--- src/rtl/wiredng_cache_pkg.sv ---
// ---------------------------------------------------------------------------
// wiredng_cache_pkg
// Shared types for the cache bank scheduler:
//   cache_tag_t        line tag, physical address bits [47:14]
//   cache_index_t      set index, address bits [13:4]
//   bank_cmd_t         registered SRAM command fields (way enable and tag
//                      are carried beside it, since their widths are
//                      parameters of the scheduler)
//   bank_sched_state_e scheduler FSM states
// ---------------------------------------------------------------------------
package wiredng_cache_pkg;

  localparam int CACHE_PA_LENGTH    = 48;
  localparam int CACHE_WAY_COUNT    = 4;
  localparam int CACHE_STARVE_LIMIT = 8;

  localparam logic [7:0] FULL_BMASK = 8'hFF;

  typedef logic [CACHE_PA_LENGTH-1:14] cache_tag_t;
  typedef logic [13:4]                 cache_index_t;

  typedef struct packed {
    logic         en;
    logic         we;
    cache_index_t addr;
    logic         word;
    logic [63:0]  wdata;
    logic [7:0]   bmask;
    logic         tag_we;
  } bank_cmd_t;

  typedef enum logic [0:0] {
    IDLE,
    RF_BEAT1
  } bank_sched_state_e;

endpackage

--- src/rtl/wiredng_bank_starve_ctr.sv ---
// ---------------------------------------------------------------------------
// wiredng_bank_starve_ctr
// Counts consecutive cycles a valid load is refused. Saturates at LIMIT and
// clears whenever the load is accepted or withdrawn. force_grant is high
// while the count sits at LIMIT.
// Ports:
//   clk, rst      bank clock, async active-high reset
//   ld_valid      load request present
//   ld_ready      load accepted this cycle
//   force_grant   load has waited LIMIT cycles and must go next
// ---------------------------------------------------------------------------
module wiredng_bank_starve_ctr #(
  parameter int LIMIT = 8
) (
  input  logic clk,
  input  logic rst,
  input  logic ld_valid,
  input  logic ld_ready,
  output logic force_grant
);

  localparam int CW = $clog2(LIMIT + 1);
  localparam logic [CW-1:0] LIM = CW'(LIMIT);

  logic [CW-1:0] cnt;

  always_ff @(posedge clk or posedge rst) begin
    if (rst) begin
      cnt <= '0;
    end else if (!ld_valid || ld_ready) begin
      cnt <= '0;
    end else if (cnt != LIM) begin
      cnt <= cnt + 1'b1;
    end
  end

  assign force_grant = (cnt == LIM);

endmodule

--- src/rtl/wiredng_cache_bank_sched.sv ---
// ---------------------------------------------------------------------------
// wiredng_cache_bank_sched
// Single-port scheduler for one cache bank's data/tag SRAM. Arbitrates load
// lookups, store-hit writes and two-beat refills, and issues one registered
// SRAM command per cycle (visible the cycle after acceptance).
//
// Optional build macro: WIREDNG_BANK_HAZARD_EN
//   When defined, a load is refused if its index matches a write on the SRAM
//   port this cycle or last cycle, or the refill index during a burst.
//
// Ports:
//   clk, rst                         bank clock, async active-high reset
//   ld_valid_i/ld_index_i/ld_ready_o load lookup request
//   st_*                             store hit write (index, word, way,
//                                    data, byte mask)
//   rf_*                             refill beat (index, way, tag, data)
//   sram_*                           registered SRAM command
//   busy_o                           refill burst in progress
//
// state    | meaning
// ---------+-------------------------------------------------------------
// IDLE     | arbitrate: forced load > refill > store > load
// RF_BEAT1 | refill beat 0 written; only refill beat 1 may be accepted
// ---------------------------------------------------------------------------
module wiredng_cache_bank_sched
  import wiredng_cache_pkg::*;
#(
  parameter int WAY_COUNT    = CACHE_WAY_COUNT,
  parameter int PA_LENGTH    = CACHE_PA_LENGTH,
  parameter int STARVE_LIMIT = CACHE_STARVE_LIMIT
) (
  input  logic                  clk,
  input  logic                  rst,
  input  logic                  ld_valid_i,
  input  logic [13:4]           ld_index_i,
  output logic                  ld_ready_o,
  input  logic                  st_valid_i,
  input  logic [13:4]           st_index_i,
  input  logic                  st_word_i,
  input  logic [WAY_COUNT-1:0]  st_way_i,
  input  logic [63:0]           st_data_i,
  input  logic [7:0]            st_mask_i,
  output logic                  st_ready_o,
  input  logic                  rf_valid_i,
  input  logic [13:4]           rf_index_i,
  input  logic [WAY_COUNT-1:0]  rf_way_i,
  input  logic [PA_LENGTH-1:14] rf_tag_i,
  input  logic [63:0]           rf_data_i,
  output logic                  rf_ready_o,
  output logic                  sram_en_o,
  output logic                  sram_we_o,
  output logic [13:4]           sram_addr_o,
  output logic                  sram_word_o,
  output logic [WAY_COUNT-1:0]  sram_way_we_o,
  output logic [63:0]           sram_wdata_o,
  output logic [7:0]            sram_bmask_o,
  output logic                  sram_tag_we_o,
  output logic [PA_LENGTH-1:14] sram_tag_o,
  output logic                  busy_o
);

  bank_sched_state_e     state;
  bank_cmd_t             cmd_q;
  logic [WAY_COUNT-1:0]  way_q;
  logic [PA_LENGTH-1:14] tag_q;
  logic                  force_grant;
  logic                  force_ld;
  logic                  hazard;

  wiredng_bank_starve_ctr #(
    .LIMIT(STARVE_LIMIT)
  ) u_starve (
    .clk        (clk),
    .rst        (rst),
    .ld_valid   (ld_valid_i),
    .ld_ready   (ld_ready_o),
    .force_grant(force_grant)
  );

`ifdef WIREDNG_BANK_HAZARD_EN
  // Index of the write that was on the SRAM port one cycle ago.
  logic        wr_vld_q;
  logic [13:4] wr_idx_q;

  always_ff @(posedge clk or posedge rst) begin
    if (rst) begin
      wr_vld_q <= 1'b0;
      wr_idx_q <= '0;
    end else begin
      wr_vld_q <= sram_en_o & sram_we_o;
      wr_idx_q <= sram_addr_o;
    end
  end

  assign hazard = (sram_en_o && sram_we_o && (ld_index_i == sram_addr_o)) ||
                  (wr_vld_q && (ld_index_i == wr_idx_q)) ||
                  (busy_o && (ld_index_i == rf_index_i));
`else
  assign hazard = 1'b0;
`endif

  // A forced load blocks the other requesters even when a hazard holds it
  // back, so the SRAM drains and the hazard clears within two cycles.
  assign force_ld = force_grant && ld_valid_i && (state == IDLE);

  always_comb begin
    ld_ready_o = 1'b0;
    st_ready_o = 1'b0;
    rf_ready_o = 1'b0;
    if (!rst) begin
      if (state == RF_BEAT1) begin
        rf_ready_o = rf_valid_i;
      end else if (force_ld) begin
        ld_ready_o = !hazard;
      end else if (rf_valid_i) begin
        rf_ready_o = 1'b1;
      end else if (st_valid_i) begin
        st_ready_o = 1'b1;
      end else if (ld_valid_i) begin
        ld_ready_o = !hazard;
      end
    end
  end

  always_ff @(posedge clk or posedge rst) begin
    if (rst) begin
      state <= IDLE;
      cmd_q <= '0;
      way_q <= '0;
      tag_q <= '0;
    end else begin
      cmd_q <= '0;
      way_q <= '0;
      tag_q <= '0;
      if (rf_ready_o) begin
        cmd_q.en     <= 1'b1;
        cmd_q.we     <= 1'b1;
        cmd_q.addr   <= rf_index_i;
        cmd_q.word   <= (state == RF_BEAT1);
        cmd_q.wdata  <= rf_data_i;
        cmd_q.bmask  <= FULL_BMASK;
        cmd_q.tag_we <= (state == RF_BEAT1);
        way_q        <= rf_way_i;
        if (state == RF_BEAT1) begin
          tag_q <= rf_tag_i;
          state <= IDLE;
        end else begin
          state <= RF_BEAT1;
        end
      end else if (st_ready_o) begin
        cmd_q.en    <= 1'b1;
        cmd_q.we    <= 1'b1;
        cmd_q.addr  <= st_index_i;
        cmd_q.word  <= st_word_i;
        cmd_q.wdata <= st_data_i;
        cmd_q.bmask <= st_mask_i;
        way_q       <= st_way_i;
      end else if (ld_ready_o) begin
        cmd_q.en   <= 1'b1;
        cmd_q.addr <= ld_index_i;
      end
    end
  end

  assign sram_en_o     = cmd_q.en;
  assign sram_we_o     = cmd_q.we;
  assign sram_addr_o   = cmd_q.addr;
  assign sram_word_o   = cmd_q.word;
  assign sram_wdata_o  = cmd_q.wdata;
  assign sram_bmask_o  = cmd_q.bmask;
  assign sram_tag_we_o = cmd_q.tag_we;
  assign sram_way_we_o = way_q;
  assign sram_tag_o    = tag_q;
  assign busy_o        = (state == RF_BEAT1);

endmodule

--- config.mk ---
export PLATFORM = ihp-sg13g2
export DESIGN_NAME = wiredng_cache_bank_sched
export DESIGN_NICKNAME = d
export VERILOG_FILES = /design/src/rtl/wiredng_cache_pkg.sv /design/src/rtl/wiredng_bank_starve_ctr.sv /design/src/rtl/wiredng_cache_bank_sched.sv
export SDC_FILE = /design/constraint.sdc
export NUM_CORES = 1
export LEC_CHECK = 0
export ABC_CLOCK_PERIOD_IN_PS = 2800
export BUFFER_PORTS_ARGS = -buffer_cell sg13g2_buf_2
export CORE_UTILIZATION = 44
export CTS_CLUSTER_SIZE = 4
export DETAILED_ROUTE_END_ITERATION = 7
export GPL_TIMING_DRIVEN = 1
export PLACE_DENSITY = 0.82
export SLEW_MARGIN = 15
export SYNTH_ARGS = -nofsm -noshare
export SYNTH_HDL_FRONTEND = slang
export SYNTH_HIERARCHICAL = 1
export SYNTH_SLANG_ARGS = --single-unit
export TNS_END_PERCENT = 1
--- constraint.sdc ---
create_clock -name clk -period 2.8 [get_ports clk]
set_input_delay 0 -clock clk [delete_from_list [all_inputs] [get_ports clk]]
set_output_delay 0 -clock clk [all_outputs]
set_load 0.02 [all_outputs]
--- ihp-sg13g2_excerpts/config.mk ---
# From ihp-sg13g2/config.mk (excerpt)
# A value set with ?= is a default, which the design's own settings replace.
export DONT_USE_CELLS += \
sg13g2_lgcp_1 \
sg13g2_sighold \
sg13g2_slgcp_1 \
sg13g2_dfrbp_2
export IO_PLACER_V ?= Metal2
export IO_PLACER_H ?= Metal3
export MIN_ROUTING_LAYER    ?= Metal2
export MAX_ROUTING_LAYER    ?= Metal5
--- ihp-sg13g2_excerpts/tech.lef ---
# From ihp-sg13g2/lef/sg13g2_tech.lef (excerpt)
LAYER Metal2
  TYPE ROUTING ;
  DIRECTION VERTICAL ;
  PITCH 0.48 ;
  WIDTH 0.20 ;
END Metal2
LAYER Metal3
  TYPE ROUTING ;
  DIRECTION HORIZONTAL ;
  PITCH 0.42 ;
  WIDTH 0.20 ;
END Metal3
LAYER Metal4
  TYPE ROUTING ;
  DIRECTION VERTICAL ;
  PITCH 0.48 ;
  WIDTH 0.20 ;
END Metal4
LAYER Metal5
  TYPE ROUTING ;
  DIRECTION HORIZONTAL ;
  PITCH 0.42 ;
  WIDTH 0.20 ;
END Metal5
# From ihp-sg13g2/lef/sg13g2_stdcell.lef (excerpt)
SITE CoreSite
  CLASS CORE ;
  SIZE 0.48 BY 3.78 ;
END CoreSite
--- ihp-sg13g2_excerpts/setRC.tcl ---
# From ihp-sg13g2/setRC.tcl (excerpt)
# Resistance in kohm and capacitance in pF, per um of wire. Final timing uses extracted values instead.
set_layer_rc -layer Metal2 -resistance 2.53519E-03 -capacitance 1.69121E-04
set_layer_rc -layer Metal3 -resistance 1.54329E-03 -capacitance 1.82832E-04
set_layer_rc -layer Metal4 -resistance 6.31424E-04 -capacitance 1.66454E-04
set_layer_rc -layer Metal5 -resistance 6.84051E-04 -capacitance 8.57431E-05
set_wire_rc -signal -resistance 2.07259E-03 -capacitance 1.73072E-04
set_wire_rc -clock -resistance 2.48603E-03 -capacitance 1.44812E-04
--- ihp-sg13g2_excerpts/cells.lib ---
/* Excerpt of the cell library that the flow read, with its values unchanged. It holds, for a
   selection of cell families, the type with the most total area after synthesis (run 1). Some cells
   of the worst setup path after synthesis (run 1) are included. Some of that path's arcs have their
   delay table, in full. Further tables are examples, with their first few index points only. Other
   cells, attributes and tables are omitted. */
/* ihp-sg13g2/lib/sg13g2_stdcell_typ_1p20V_25C.lib */
library (sg13g2_stdcell_typ_1p20V_25C) {
  delay_model : table_lookup;
  capacitive_load_unit (1,pf);
  leakage_power_unit : "1pW";
  time_unit : "1ns";
  voltage_unit : "1V";
  input_threshold_pct_fall : 50;
  input_threshold_pct_rise : 50;
  nom_temperature : 25;
  nom_voltage : 1.2;
  output_threshold_pct_fall : 50;
  output_threshold_pct_rise : 50;
  slew_lower_threshold_pct_fall : 20;
  slew_lower_threshold_pct_rise : 20;
  slew_upper_threshold_pct_fall : 80;
  slew_upper_threshold_pct_rise : 80;
  operating_conditions (sg13g2_stdcell_typ_1p20V_25C) {
    process : 1;
    temperature : 25;
    voltage : 1.2;
  }
  lu_table_template (TIMING_DELAY_7x7ds1) {
    variable_1 : input_net_transition;
    variable_2 : total_output_net_capacitance;
  }
  power_lut_template (passive_POWER_7x1ds1) {
    variable_1 : input_transition_time;
  }
  cell (sg13g2_a22oi_1) {
    area : 10.8486;
    cell_leakage_power : 138.865;
    pin (Y) {
      direction : "output";
      function : "!((A1*A2)+(B1*B2))";
    }
    pin (A1) {
      direction : "input";
      capacitance : 0.00310361;
      rise_capacitance : 0.00308057;
      fall_capacitance : 0.00312665;
    }
    pin (A2) {
      direction : "input";
      capacitance : 0.00309569;
      rise_capacitance : 0.00314706;
      fall_capacitance : 0.00304433;
    }
    pin (B1) {
      direction : "input";
      capacitance : 0.00303787;
      rise_capacitance : 0.00317505;
      fall_capacitance : 0.0029007;
    }
    pin (B2) {
      direction : "input";
      capacitance : 0.00301539;
      rise_capacitance : 0.00307879;
      fall_capacitance : 0.002952;
    }
  }
  cell (sg13g2_buf_16) {
    area : 45.36;
    pin (X) {
      direction : "output";
      function : "A";
      timing () {
        related_pin : "A";
        timing_sense : positive_unate;
        timing_type : combinational;
        cell_fall (TIMING_DELAY_7x7ds1) {
          index_1 ("0.0186, 0.0966, 0.174, 0.3294, 0.6408, 1.263, 2.5074");
          index_2 ("0.001, 0.3744, 0.624, 1.0368, 1.728, 2.88, 4.8");
          values ( \
            "0.0631229, 0.12956, 0.165312, 0.223308, 0.320019, 0.480939, 0.749005", \
            "0.100157, 0.167888, 0.203552, 0.261638, 0.358405, 0.519348, 0.78702", \
            "0.124746, 0.194519, 0.230303, 0.288416, 0.385101, 0.546034, 0.813954", \
            "0.160312, 0.234926, 0.270804, 0.328902, 0.425571, 0.586231, 0.854067", \
            "0.208986, 0.292811, 0.329244, 0.386726, 0.482565, 0.643289, 0.910704", \
            "0.26891, 0.367907, 0.406347, 0.464199, 0.560185, 0.719694, 0.985989", \
            "0.346639, 0.465055, 0.50836, 0.569306, 0.66554, 0.826143, 1.0922" \
          );
        }
      }
    }
    pin (A) {
      direction : "input";
      capacitance : 0.0170499;
      rise_capacitance : 0.0173358;
      fall_capacitance : 0.016764;
    }
  }
  cell (sg13g2_dfrbpq_1) {
    area : 48.9888;
    cell_leakage_power : 510.516;
    pin (Q) {
      direction : "output";
      function : "IQ";
      timing () {
        related_pin : "CLK";
        timing_sense : non_unate;
        timing_type : rising_edge;
        cell_fall (TIMING_DELAY_7x7ds1) {
          index_1 ("0.0186, 0.0966, 0.174, 0.3294, 0.6408, 1.263, 2.5074");
          index_2 ("0.001, 0.0234, 0.039, 0.0648, 0.108, 0.18, 0.3");
          values ( \
            "0.154285, 0.209118, 0.243731, 0.300859, 0.396453, 0.555453, 0.820278", \
            "0.191894, 0.246853, 0.281603, 0.338701, 0.434144, 0.593605, 0.857955", \
            "0.217177, 0.272107, 0.306819, 0.363899, 0.459339, 0.618299, 0.883161", \
            "0.253708, 0.308658, 0.343414, 0.400468, 0.495945, 0.654813, 0.919667", \
            "0.304544, 0.359502, 0.394272, 0.451322, 0.546755, 0.705678, 0.97054", \
            "0.373717, 0.428682, 0.463415, 0.520528, 0.615938, 0.774976, 1.03977", \
            "0.460282, 0.51517, 0.549932, 0.607023, 0.702482, 0.861511, 1.12629" \
          );
        }
      }
    }
    pin (CLK) {
      direction : "input";
      capacitance : 0.00276968;
      rise_capacitance : 0.00296935;
      fall_capacitance : 0.00253673;
      internal_power () {
        rise_power (passive_POWER_7x1ds1) {
          index_1 ("0.0186, 0.0966");
          values ( \
            "0.0110468, 0.0106605" \
          );
        }
      }
    }
    pin (D) {
      direction : "input";
      capacitance : 0.00141962;
      rise_capacitance : 0.00140953;
      fall_capacitance : 0.00142972;
    }
    pin (RESET_B) {
      direction : "input";
      capacitance : 0.00508666;
      rise_capacitance : 0.00509659;
      fall_capacitance : 0.00507838;
    }
    ff (IQ,IQN) {
      clear : "RESET_B'";
      clocked_on : "CLK";
      next_state : "D";
    }
  }
  cell (sg13g2_inv_1) {
    area : 5.4432;
    cell_leakage_power : 63.0032;
    pin (Y) {
      direction : "output";
      function : "!(A)";
    }
    pin (A) {
      direction : "input";
      capacitance : 0.00286745;
      rise_capacitance : 0.0029192;
      fall_capacitance : 0.00281571;
    }
  }
  cell (sg13g2_nor3_2) {
    area : 16.3296;
    pin (Y) {
      direction : "output";
      function : "!(A+B+C)";
      timing () {
        related_pin : "A";
        timing_sense : negative_unate;
        timing_type : combinational;
        cell_rise (TIMING_DELAY_7x7ds1) {
          index_1 ("0.0186, 0.0966, 0.174, 0.3294, 0.6408, 1.263, 2.5074");
          index_2 ("0.001, 0.0468, 0.078, 0.1296, 0.216, 0.36, 0.6");
          values ( \
            "0.0698204, 0.274513, 0.411829, 0.638429, 1.01783, 1.65016, 2.70379", \
            "0.0948904, 0.301871, 0.439684, 0.66699, 1.04692, 1.67923, 2.73304", \
            "0.109775, 0.323608, 0.461461, 0.688967, 1.06903, 1.70201, 2.75691", \
            "0.128533, 0.362803, 0.502901, 0.731004, 1.11134, 1.74478, 2.79978", \
            "0.149125, 0.428172, 0.57874, 0.814054, 1.19694, 1.83053, 2.88534", \
            "0.168562, 0.527175, 0.698296, 0.957682, 1.35908, 2.00138, 3.05584", \
            "0.199321, 0.666973, 0.881741, 1.18385, 1.63132, 2.31513, 3.39595" \
          );
        }
      }
    }
    pin (A) {
      direction : "input";
      capacitance : 0.00575969;
      rise_capacitance : 0.00569391;
      fall_capacitance : 0.00582547;
    }
    pin (B) {
      direction : "input";
      capacitance : 0.0057518;
      rise_capacitance : 0.00575015;
      fall_capacitance : 0.00575344;
    }
    pin (C) {
      direction : "input";
      capacitance : 0.00557185;
      rise_capacitance : 0.00574315;
      fall_capacitance : 0.00540054;
    }
  }
}
# [Use of the excerpt's cells after synthesis (run 1)]
[synth_cell_usage] lib_cell="dfrbpq_1" count=129 area_um2=6319.6
[synth_cell_usage] lib_cell="a22oi_1" count=78 area_um2=846.2
[synth_cell_usage] lib_cell="inv_1" count=84 area_um2=457.2
[synth_cell_usage] lib_cell="buf_16" count=7 area_um2=317.5
[synth_cell_usage] lib_cell="nor3_2" count=1 area_um2=16.3
[synth_cell_usage] lib_cell="types not in the excerpt (20)" count=96 area_um2=1095.9
[synth_cell_usage] lib_cell="total" count=395 area_um2=9052.7

# [Cell delays on the worst setup path before layout (run 1)]
# No wires, ideal clock.
[synth_path_start] kind="register to register" launch_clock_arrival_ns=0.0000
[synth_path_arcs] lib_cell="dfrbpq_1" pins="CLK->Q" edge_in_out="rise->fall" input_slew_ns=0.0000 fanout=4 load_pF=0.0167 arc_delay_ns=0.1836
[synth_path_arcs] lib_cell="nor3_2" pins="A->Y" edge_in_out="fall->rise" input_slew_ns=0.0594 fanout=2 load_pF=0.0053 arc_delay_ns=0.1023
[synth_path_arcs] lib_cell="nor2b_1" pins="B_N->Y" edge_in_out="rise->rise" input_slew_ns=0.0745 fanout=3 load_pF=0.0089 arc_delay_ns=0.1425
[synth_path_arcs] lib_cell="nand3b_1" pins="B->Y" edge_in_out="rise->fall" input_slew_ns=0.0976 fanout=1 load_pF=0.0025 arc_delay_ns=0.0908
[synth_path_arcs] lib_cell="and2_1" pins="B->X" edge_in_out="fall->fall" input_slew_ns=0.0565 fanout=1 load_pF=0.0084 arc_delay_ns=0.0978
[synth_path_arcs] lib_cell="buf_8" pins="A->X" edge_in_out="fall->fall" input_slew_ns=0.0377 fanout=7 load_pF=0.0614 arc_delay_ns=0.0935
[synth_path_arcs] lib_cell="buf_16" pins="A->X" edge_in_out="fall->fall" input_slew_ns=0.0388 fanout=10 load_pF=0.0716 arc_delay_ns=0.0853
[synth_path_arcs] lib_cell="buf_16" pins="A->X" edge_in_out="fall->fall" input_slew_ns=0.0298 fanout=10 load_pF=0.0436 arc_delay_ns=0.0761
[synth_path_arcs] lib_cell="a22oi_1" pins="A2->Y" edge_in_out="fall->rise" input_slew_ns=0.0245 fanout=1 load_pF=0.0029 arc_delay_ns=0.0749
[synth_path_arcs] lib_cell="inv_1" pins="A->Y" edge_in_out="rise->fall" input_slew_ns=0.0653 fanout=1 load_pF=0.0014 arc_delay_ns=0.0330
[synth_path_end] t_arrival_ns=0.9798 required_ns=2.6821 path_slack_ns=1.7023

==> flow_metrics.tcl, run 1 <==
set metrics [dict create \
    yosysTopAreaCell "dfrbpq_1" \
    wl_metal2_um 21600 \
    fin_crit_sh 0.854 \
    grt_max_degree 17 \
    max_slew.worst_pin.slew_ps 290 \
    p_switching_mw 1.06 \
    drtPass1Iterations 5 \
    cp_common_cell "buf_1" \
    routedWlPerCell_um 39.8 \
    wl_metal4_um 4710 \
    p_leak_nw 434 \
    cp.required_ps 3040 \
    start_util 0.453 \
    min_from "st_valid_i" \
    clock_sink_count 129 \
    grt.overflow.total 0 \
    cp_max_fo 8 \
    antenna_found_initial 0 \
    violations "fanout limit" \
    timing.rr.start "u_starve/cnt[1]" \
    ir_worst_vdd_mv 4.71 \
    ios 342 \
    dieWidth_um 178 \
    insertion_delay_ps 370 \
    hpwlAfterDp_um 20900 \
    final.setup.tns_ps 0 \
    placeableCoreArea_mm2 0.0200 \
    setup_violations 0 \
    hold_buffers 163 \
    n_antenna_cell 0 \
    synth_nets 609 \
    switching_share 0.185 \
    clockBufferDepth 3 \
    cts_buffers 49 \
    p_int_mw 4.65 \
    yosysSeqAreaShare 0.698 \
    drv_fanout 1 \
    synth.most_common_cell "dfrbpq_1" \
    max_stage_delay_ps 440 \
    root_buffer "buf_8" \
    cts_tree "built" \
    die_h_um 178 \
    worstPathArrival_ps 2630 \
    yosys_warnings 4 \
    route.metal3.wl_um 13800 \
    cts_max_level 5 \
    critPathLaunchType "flip-flop" \
    pwr-share-comb 0.108 \
    nets 1228 \
    hold_path_class "primary input to flip-flop" \
    grt_setup_unrepaired "false" \
    drt_iter0_drc 757 \
    yosysTopAreaCellShare 0.698 \
    power_frac_clock 0.427 \
    cts_resized 0 \
    max_cap_violations 0 \
    avgSynthCellArea_um2 22.9 \
    drc 0 \
    slew_headroom 0.884 \
    syn_to_final_growth_pct 84.1 \
    finalHoldViolCount 0 \
    gp_congestion 0.619 \
    synth_area_leaders "dfrbpq_1 (70%), a22oi_1 (9.3%), inv_1 (5.1%)" \
    std_cell_rows 37 \
    yosysUniqueCellTypes 25 \
    viasPerCell 6.22 \
    synth_common_cells "dfrbpq_1 (129), inv_1 (84), a22oi_1 (78)" \
    p_total_mw 5.71 \
    drive_gt1_frac 0.391 \
    crit_type "flip-flop to flip-flop" \
    drv_slew 0 \
    die_area_mm2 0.0318 \
    synth_flop_cell "dfrbpq_1" \
    grt_pass1_vias 5632 \
    power_density_mw_per_mm2 343 \
    netlist_instances 395 \
    n_tap_cell 0 \
    critPathSlowestCell "dlygate4sd3_1" \
    grt_pass1_wl_um 50100 \
    path_clk_slew_ps 20 \
    finalWirelength_um 40300 \
    end_kind "flip-flop" \
    crit_chain "nor3_2 -> nor2b_1 -> nand2_1 -> and4_1 -> buf_1 -> buf_1 -> buf_1 -> buf_1 -> a22oi_1 -> dlygate4sd3_1 -> inv_1" \
    io_buffer_count 341 \
    status "complete, but fails checks" \
    clock.fmax_mhz 418 \
    syn-cell-area_mm2 0.00906 \
    vias 6304 \
    startpoint "u_starve/cnt[1]" \
    ys_seq_elements 129 \
    seq_power_share 0.464 \
    final_antenna_net_count 0 \
    track_usage 0.148 \
    post-cts-setup-buffers 0 \
    period_needed_ps 2390 \
    skew_ps 15.1 \
]
## cells in the final DEF (no fill, tap or decap)
cell type / instances
nor2_2: 1
nor2b_2: 1
and2_1: 36
nor3_2: 1
inv_1: 85
nor2_1: 3
buf_8: 33
a22oi_1: 78
nor3_1: 1
o21ai_1: 12
xnor2_1: 2
dlygate4sd3_1: 202
buf_2: 343
nand3_1: 3
nor2b_1: 1
inv_2: 1
nand2_1: 2
xor2_1: 1
nand3b_1: 1
nand2b_1: 1
dfrbpq_1: 129
or2_1: 2
buf_16: 16
buf_1: 48
and4_1: 1
a21o_1: 9
## logic make-up after synthesis
group                  count (synthesis)  synth area share
XOR/XNOR                               3           0.00481
AO/OA/AOI/OAI                         99             0.118
AND/OR/NAND/NOR                       54            0.0555
flip-flops                           129             0.698
buffers and inverters                110             0.123
## final timing paths
| kind | to | slack [ps] | cells past startpoint |
|---|---|---|---|
| worst max register to register | sram_wdata_o[36] | 410 | 11 |
| worst max-delay path | sram_wdata_o[36] | 410 | 11 |
| min in group asynchronous | u_starve/cnt[3] | 340 | 3 |
| max in group asynchronous | sram_tag_o[39] | 1270 | 7 |
| worst min register to register | u_starve/cnt[0] | 330 | 1 |
| worst min-delay path | sram_bmask_o[7] | 50 | 3 |
## per-stage QoR
stage	hold WS (ps)	util	area, um2	setup WS [ps]	cells
global placement	151	0.593	11900	1200	761
finish	52.4	0.833	16700	408	1013
CTS	-167	0.801	16000	699	974
detailed placement	151	0.593	11900	1090	761
floorplan	86.5	-	9060	453	395
global route	51.2	0.833	16700	334	1013
## critical path, delay by kind of cell, from the launching register on
kind / cells / cell delay, ps
flops: 1 / 220
simple gates: 4 / 510
buf+inv: 6 / 1390
compound gates: 1 / 150
## layout make-up
class | instances | area [um2]
clock inverters | 1 | 5.44
clock buffers | 49 | 1500
fillers | 550 | 3330
multi-input cells | 156 | 1620
flip-flops and latches | 129 | 6320
inverters | 85 | 464
repair buffers | 593 | 6760
## registers in the layout, indices dropped and copies added, names as in the netlist
name           cells
busy_o             1
sram_addr_o       10
sram_bmask_o       8
sram_en_o          1
sram_tag_o        34
sram_tag_we_o      1
sram_way_we_o      4
sram_wdata_o      64
sram_we_o          1
sram_word_o        1
u_starve/cnt       4
## power by group through the flow
stage / clock (mW) / combinational [mW] / sequential [mW]
floorplan: 0 / 0.132 / 2.73
global placement: 0 / 0.373 / 2.66
detailed placement: 0 / 0.384 / 2.66
CTS: 2.39 / 0.538 / 2.65
global route: 2.53 / 0.645 / 2.66
finish: 2.44 / 0.619 / 2.65
## per-layer routing
metal	vias up	share of wire	track usage
Metal5	-	0.0036	0.00113
Metal4	22	0.12	0.0261
Metal3	532	0.34	0.180
Metal2	3109	0.54	0.415
Metal1	2641	-	-
Power figures use the tool's default switching activity.
==> inputs of run 2 (changes only) <==
--- a/config.mk
+++ b/config.mk
@@ -5,9 +5,10 @@
 export SDC_FILE = /design/constraint.sdc
 export NUM_CORES = 1
 export LEC_CHECK = 0
+export ABC_AREA = 1
 export ABC_CLOCK_PERIOD_IN_PS = 2800
 export BUFFER_PORTS_ARGS = -buffer_cell sg13g2_buf_2
-export CORE_UTILIZATION = 44
+export CORE_UTILIZATION = 45
 export CTS_CLUSTER_SIZE = 4
 export DETAILED_ROUTE_END_ITERATION = 7
 export GPL_TIMING_DRIVEN = 1
==> flow_metrics.tcl, run 2 <==
set metrics [dict create \
    fin_util 0.865 \
    grt_pass1_vias 6137 \
    std_cell_rows 37 \
    crit_type "flip-flop to flip-flop" \
    ys_seq_elements 129 \
    max_cap_violations 0 \
    placeableCoreArea_mm2 0.0201 \
    io_buffer_count 341 \
    synth_common_cells "dfrbpq_1 (129), inv_1 (95), nand2_1 (84)" \
    antenna_found_initial 0 \
    synthSimpleGateAreaFrac 0.160 \
    post-cts-setup-buffers 0 \
    path_buf_inv 5 \
    clockBufferDepth 3 \
    routedWlPerCell_um 34.0 \
    end_kind "flip-flop" \
    drt_iter0_drc 571 \
    cts_max_level 5 \
    slew_headroom 0.869 \
    fin_area_mm2 0.0174 \
    skew_ps 13.5 \
    worstPathArrival_ps 2390 \
    die_h_um 180 \
    dieWidth_um 180 \
    synth_nets 726 \
    hold_path_class "primary input to flip-flop" \
    die_area_mm2 0.0322 \
    drc 0 \
    drv_fanout 1 \
    n_antenna_cell 0 \
    vias 6557 \
    syn_to_final_growth_pct 85.2 \
    ios 342 \
    synth_compound_area_frac 0.0743 \
    wl_metal4_um 3680 \
    ir_worst_vdd_mv 14.5 \
    cp_max_fo 8 \
    gp_congestion 0.659 \
    largest_reg_flops 64 \
    cts_resized 0 \
    critPathSlowestCell "dlygate4sd3_1" \
    root_buffer "buf_8" \
    insertion_delay_ps 360 \
    finalWirelength_um 38700 \
    final_common_cell "buf_2" \
    avgSynthCellArea_um2 18.4 \
    wl_metal2_um 20900 \
    grt_setup_unrepaired "false" \
    period_needed_ps 2160 \
    hold_buffers 188 \
    synthXorXnorAreaFrac 0 \
    place_area_mm2 0.0126 \
    layout_common_cells "buf_2 (341), dlygate4sd3_1 (205), dfrbpq_1 (129), inv_1 (96), nand2_1 (84)" \
    drv_slew 0 \
    hpwlAfterDp_um 21200 \
    nets 1352 \
    synth_area_leaders "dfrbpq_1 (67%), o21ai_1 (7.4%), nand2_1 (6.5%)" \
    cp.required_ps 3030 \
    place_inst 882 \
    drive_gt1_frac 0.355 \
    synth.most_common_cell "dfrbpq_1" \
    drtPass1Iterations 5 \
    status "complete, but fails checks" \
    max_stage_delay_ps 410 \
    cp_common_cell "buf_1" \
    holdPathStages 6 \
    critPathLaunchType "flip-flop" \
    viasPerCell 5.77 \
    clock_sink_count 129 \
    grt.overflow.total 0 \
    yosysTopAreaCellShare 0.672 \
    syn-cell-area_mm2 0.00941 \
    path_clk_slew_ps 30 \
    grt_pass1_wl_um 52100 \
    final.setup.tns_ps 0 \
    crit_chain "nor4_2 -> nand2_2 -> nand3_1 -> buf_1 -> buf_1 -> buf_1 -> buf_1 -> o21ai_1 -> dlygate4sd3_1" \
    n_tap_cell 0 \
    layout.cells.non_filler 1137 \
    yosysSeqAreaShare 0.672 \
    finalHoldViolCount 0 \
    synth_comb_area_leader "simple AND/OR/NAND/NOR gates" \
    muxShareOfSynthArea 0 \
    cts_buffers 49 \
    p_leak_nw 396 \
    yosys_warnings 4 \
    cp_top_family "buffers and inverters" \
    start_util 0.467 \
    route.metal3.wl_um 14100 \
    netlist_instances 512 \
    violations "fanout limit" \
    final_antenna_net_count 0 \
    critical_path_depth 9 \
    ff2ff_path_depth 9 \
    yosysUniqueCellTypes 19 \
    track_usage 0.151 \
    clock.fmax_mhz 462 \
    grt_max_degree 17 \
    power_density_mw_per_mm2 327 \
    synth_flop_cell "dfrbpq_1" \
    max_slew.worst_pin.slew_ps 329 \
    fin_crit_sh 0.772 \
    setup_violations 0 \
    yosysTopAreaCell "dfrbpq_1" \
    cts_tree "built" \
]
run 2: worst paths after layout:
kind / from / end / slack [ps]
worst max register to register: u_starve/cnt[0] / sram_wdata_o[9] / 640
worst max-delay path: u_starve/cnt[0] / sram_wdata_o[9] / 640
max in group asynchronous: rst / sram_tag_o[37] / 960
min in group asynchronous: rst / u_starve/cnt[3] / 350
worst min register to register: u_starve/cnt[3] / u_starve/cnt[3] / 340
worst min-delay path: st_valid_i / sram_en_o / 100
run 2: area by class of cell:
| cell class | count | area, um2 |
|---|---|---|
| Clock buffer | 49 | 1500 |
| Sequential cell | 129 | 6320 |
| Clock inverter | 1 | 5.44 |
| Multi-Input combinational cell | 259 | 2210 |
| Inverter | 99 | 546 |
| Timing Repair Buffer | 600 | 6830 |
| Fill cell | 551 | 2720 |
run 2: kinds of logic (layout without fill, tap and decap cells):
logic type | count (synthesis) | after routing
flops | 129 | 129
simple gates | 182 | 182
compound gates | 77 | 77
buf+inv | 124 | 749
run 2: tightest hold or removal path, stage by stage:
cell and delay, ps:
buf_2 50, inv_1 40, nand3_1 50, nand2_1 120
nand2_1 80, nand3_1 70
run 2: routing by layer:
| metal | GRT usage | share of wire | up-vias |
|---|---|---|---|
| Metal1 | - | - | 2914 |
| Metal3 | 0.188 | 0.36 | 465 |
| Metal2 | 0.426 | 0.54 | 3163 |
| Metal4 | 0.0175 | 0.095 | 15 |
| Metal5 | 0 | 0.00067 | - |
run 2: power breakdown:
| group | internal, mW | switching (mW) |
|---|---|---|
| combinational | 0.335 | 0.280 |
| clock | 1.69 | 0.745 |
| sequential | 2.62 | 0.0269 |
| total | 4.65 | 1.05 |
run 2: through the flow:
| stage | hold slack, ps | total power, mW | setup WS (ps) |
|---|---|---|---|
| floorplan | 90.1 | 2.84 | 1130 |
| global placement | 154 | 3.04 | 1180 |
| detailed placement | 155 | 3.05 | 1130 |
| CTS | -171 | 5.59 | 838 |
| global route | 126 | 5.83 | 468 |
| finish | 99.6 | 5.70 | 637 |
==> inputs of run 3 (changes only) <==
--- a/config.mk
+++ b/config.mk
@@ -5,10 +5,10 @@
 export SDC_FILE = /design/constraint.sdc
 export NUM_CORES = 1
 export LEC_CHECK = 0
-export ABC_AREA = 1
-export ABC_CLOCK_PERIOD_IN_PS = 2800
+export ABC_AREA = 0
+export ABC_CLOCK_PERIOD_IN_PS = 2000
 export BUFFER_PORTS_ARGS = -buffer_cell sg13g2_buf_2
-export CORE_UTILIZATION = 45
+export CORE_UTILIZATION = 44
 export CTS_CLUSTER_SIZE = 4
 export DETAILED_ROUTE_END_ITERATION = 7
 export GPL_TIMING_DRIVEN = 1
==> constraint.sdc (replaced) <==
create_clock -name clk -period 2 [get_ports clk]
set_input_delay 0 -clock clk [delete_from_list [all_inputs] [get_ports clk]]
set_output_delay 0 -clock clk [all_outputs]
set_load 0.02 [all_outputs]
==> flow_metrics.tcl, run 3 (same netlist as run 1, synthesis figures left out) <==
set metrics [dict create \
    path_buf_inv 4 \
    skew_ps 15.8 \
    gp_congestion 0.609 \
    path_clk_slew_ps 30 \
    seq_power_share 0.464 \
    critPathLaunchType "flip-flop" \
    antenna_found_initial 0 \
    grt.overflow.total 0 \
    fin_area_mm2 0.0167 \
    root_buffer "buf_8" \
    finalHoldViolCount 0 \
    routedWlPerCell_um 38.5 \
    crit_type "flip-flop to flip-flop" \
    layout_common_cells "buf_2 (343), dlygate4sd3_1 (202), dfrbpq_1 (129), inv_1 (84), a22oi_1 (78)" \
    crit_chain "nor3_2 -> nor2b_2 -> nand2_1 -> and4_1 -> buf_1 -> buf_1 -> a22oi_1 -> dlygate4sd3_1 -> inv_1" \
    cts_buffers 49 \
    finalWorstSetupSlack_ps 21.9 \
    cp_max_fo 8 \
    cts_max_level 5 \
    max_cap_violations 0 \
    viasPerCell 6.13 \
    dieWidth_um 178 \
    power_frac_clock 0.428 \
    clock.fmax_mhz 506 \
    max_stage_delay_ps 430 \
    start_util 0.453 \
    p_leak_nw 429 \
    std_cell_rows 37 \
    die_h_um 178 \
    worstPathArrival_ps 2230 \
    place_inst 768 \
    drive_gt1_frac 0.390 \
    startpoint "u_starve/cnt[1]" \
    min_from "st_valid_i" \
    syn_to_final_growth_pct 84.7 \
    n_tap_cell 0 \
    switching_share 0.186 \
    power_density_mw_per_mm2 478 \
    placeableCoreArea_mm2 0.0200 \
    clock_sink_count 129 \
    hold_path_class "primary input to flip-flop" \
    dp_slack_ps 615 \
    p_int_mw 6.52 \
    fin_crit_sh 0.989 \
    status "complete, but fails checks" \
    grt_max_degree 17 \
    place_area_mm2 0.0119 \
    drc 0 \
    ios 342 \
    vias 6255 \
    die_area_mm2 0.0318 \
    insertion_delay_ps 370 \
    period_needed_ps 1980 \
    p_switching_mw 1.49 \
    final.setup.tns_ps 0 \
    n_antenna_cell 0 \
    pwr-share-comb 0.108 \
    drt_iter0_drc 664 \
    end_kind "flip-flop" \
    fin_hold_ws_ps 68.9 \
    final_common_cell "buf_2" \
    post-cts-setup-buffers 0 \
    cp.required_ps 2250 \
    violations "fanout limit" \
    hpwlAfterDp_um 21600 \
    setup_violations 0 \
    fin_util 0.836 \
    timing.rr.start "u_starve/cnt[1]" \
    finalWirelength_um 39300 \
    grt_pass1_vias 5738 \
    slew_headroom 0.889 \
    drv_fanout 1 \
    cts_tree "built" \
    track_usage 0.146 \
    p_total_mw 8.00 \
    critPathSlowestCell "dlygate4sd3_1" \
    cp_top_family "buffers and inverters" \
    ir_worst_vdd_mv 9.49 \
    nets 1235 \
    final_antenna_net_count 0 \
    layout.cells.non_filler 1020 \
    grt_pass1_wl_um 49900 \
    largest_reg_flops 64 \
    max_slew.worst_pin.slew_ps 278 \
    drv_slew 0 \
    drtPass1Iterations 7 \
    io_buffer_count 341 \
    clockBufferDepth 3 \
    cp_common_cell "buf_1" \
    fill_cells 545 \
]
-- run 3: worst reg2reg max path: cells and delay by family (launching register included) --
kind,cells,stage delay (ps)
flip-flops,1,220
buffers and inverters,4,980
AO/OA/AOI/OAI,1,130
AND/OR/NAND/NOR,4,550
-- run 3: final cells by class --
type                       count  area, um2  area share
clock buffer                  49       1500      0.0899
clock inverter                 1       5.44    0.000325
inverter                      85        466      0.0279
multi-input combinational    156       1620      0.0970
sequential                   129       6320       0.378
timing repair buffer         600       6810       0.407
-- run 3: per-layer routing --
| metal | vias to the layer above | routed length (um) | global-route usage |
|---|---|---|---|
| Metal1 | 2670 | - | - |
| Metal2 | 3136 | 21600 | 0.404 |
| Metal3 | 447 | 14100 | 0.183 |
| Metal4 | 2 | 3600 | 0.0237 |
| Metal5 | - | 5 | 0 |
-- run 3: worst paths after layout --
path / cells after the start / endpoint / slack, ps
min in group asynchronous: 3 / busy_o / 340
worst max-delay path: 9 / sram_wdata_o[34] / 20
worst max register to register: 9 / sram_wdata_o[34] / 20
worst min-delay path: 5 / sram_en_o / 70
max in group asynchronous: 6 / sram_bmask_o[0] / 930
worst min register to register: 1 / u_starve/cnt[0] / 350
-- run 3: timing repair --
item                                   in CTS  in global routing
endpoints found under the hold margin     132                 27
setup endpoints to repair                   0                  2
hold buffers                              165                 37
gates resized for setup                     0                  1
-- run 3: power by group through the flow --
stage | combinational (mW) | sequential [mW] | clock (mW)
final | 0.865 | 3.71 | 3.42
after CTS | 0.757 | 3.71 | 3.34
after floorplan | 0.185 | 3.81 | 0
after global placement | 0.527 | 3.73 | 0
after global routing | 0.906 | 3.72 | 3.55
after detailed placement | 0.542 | 3.73 | 0
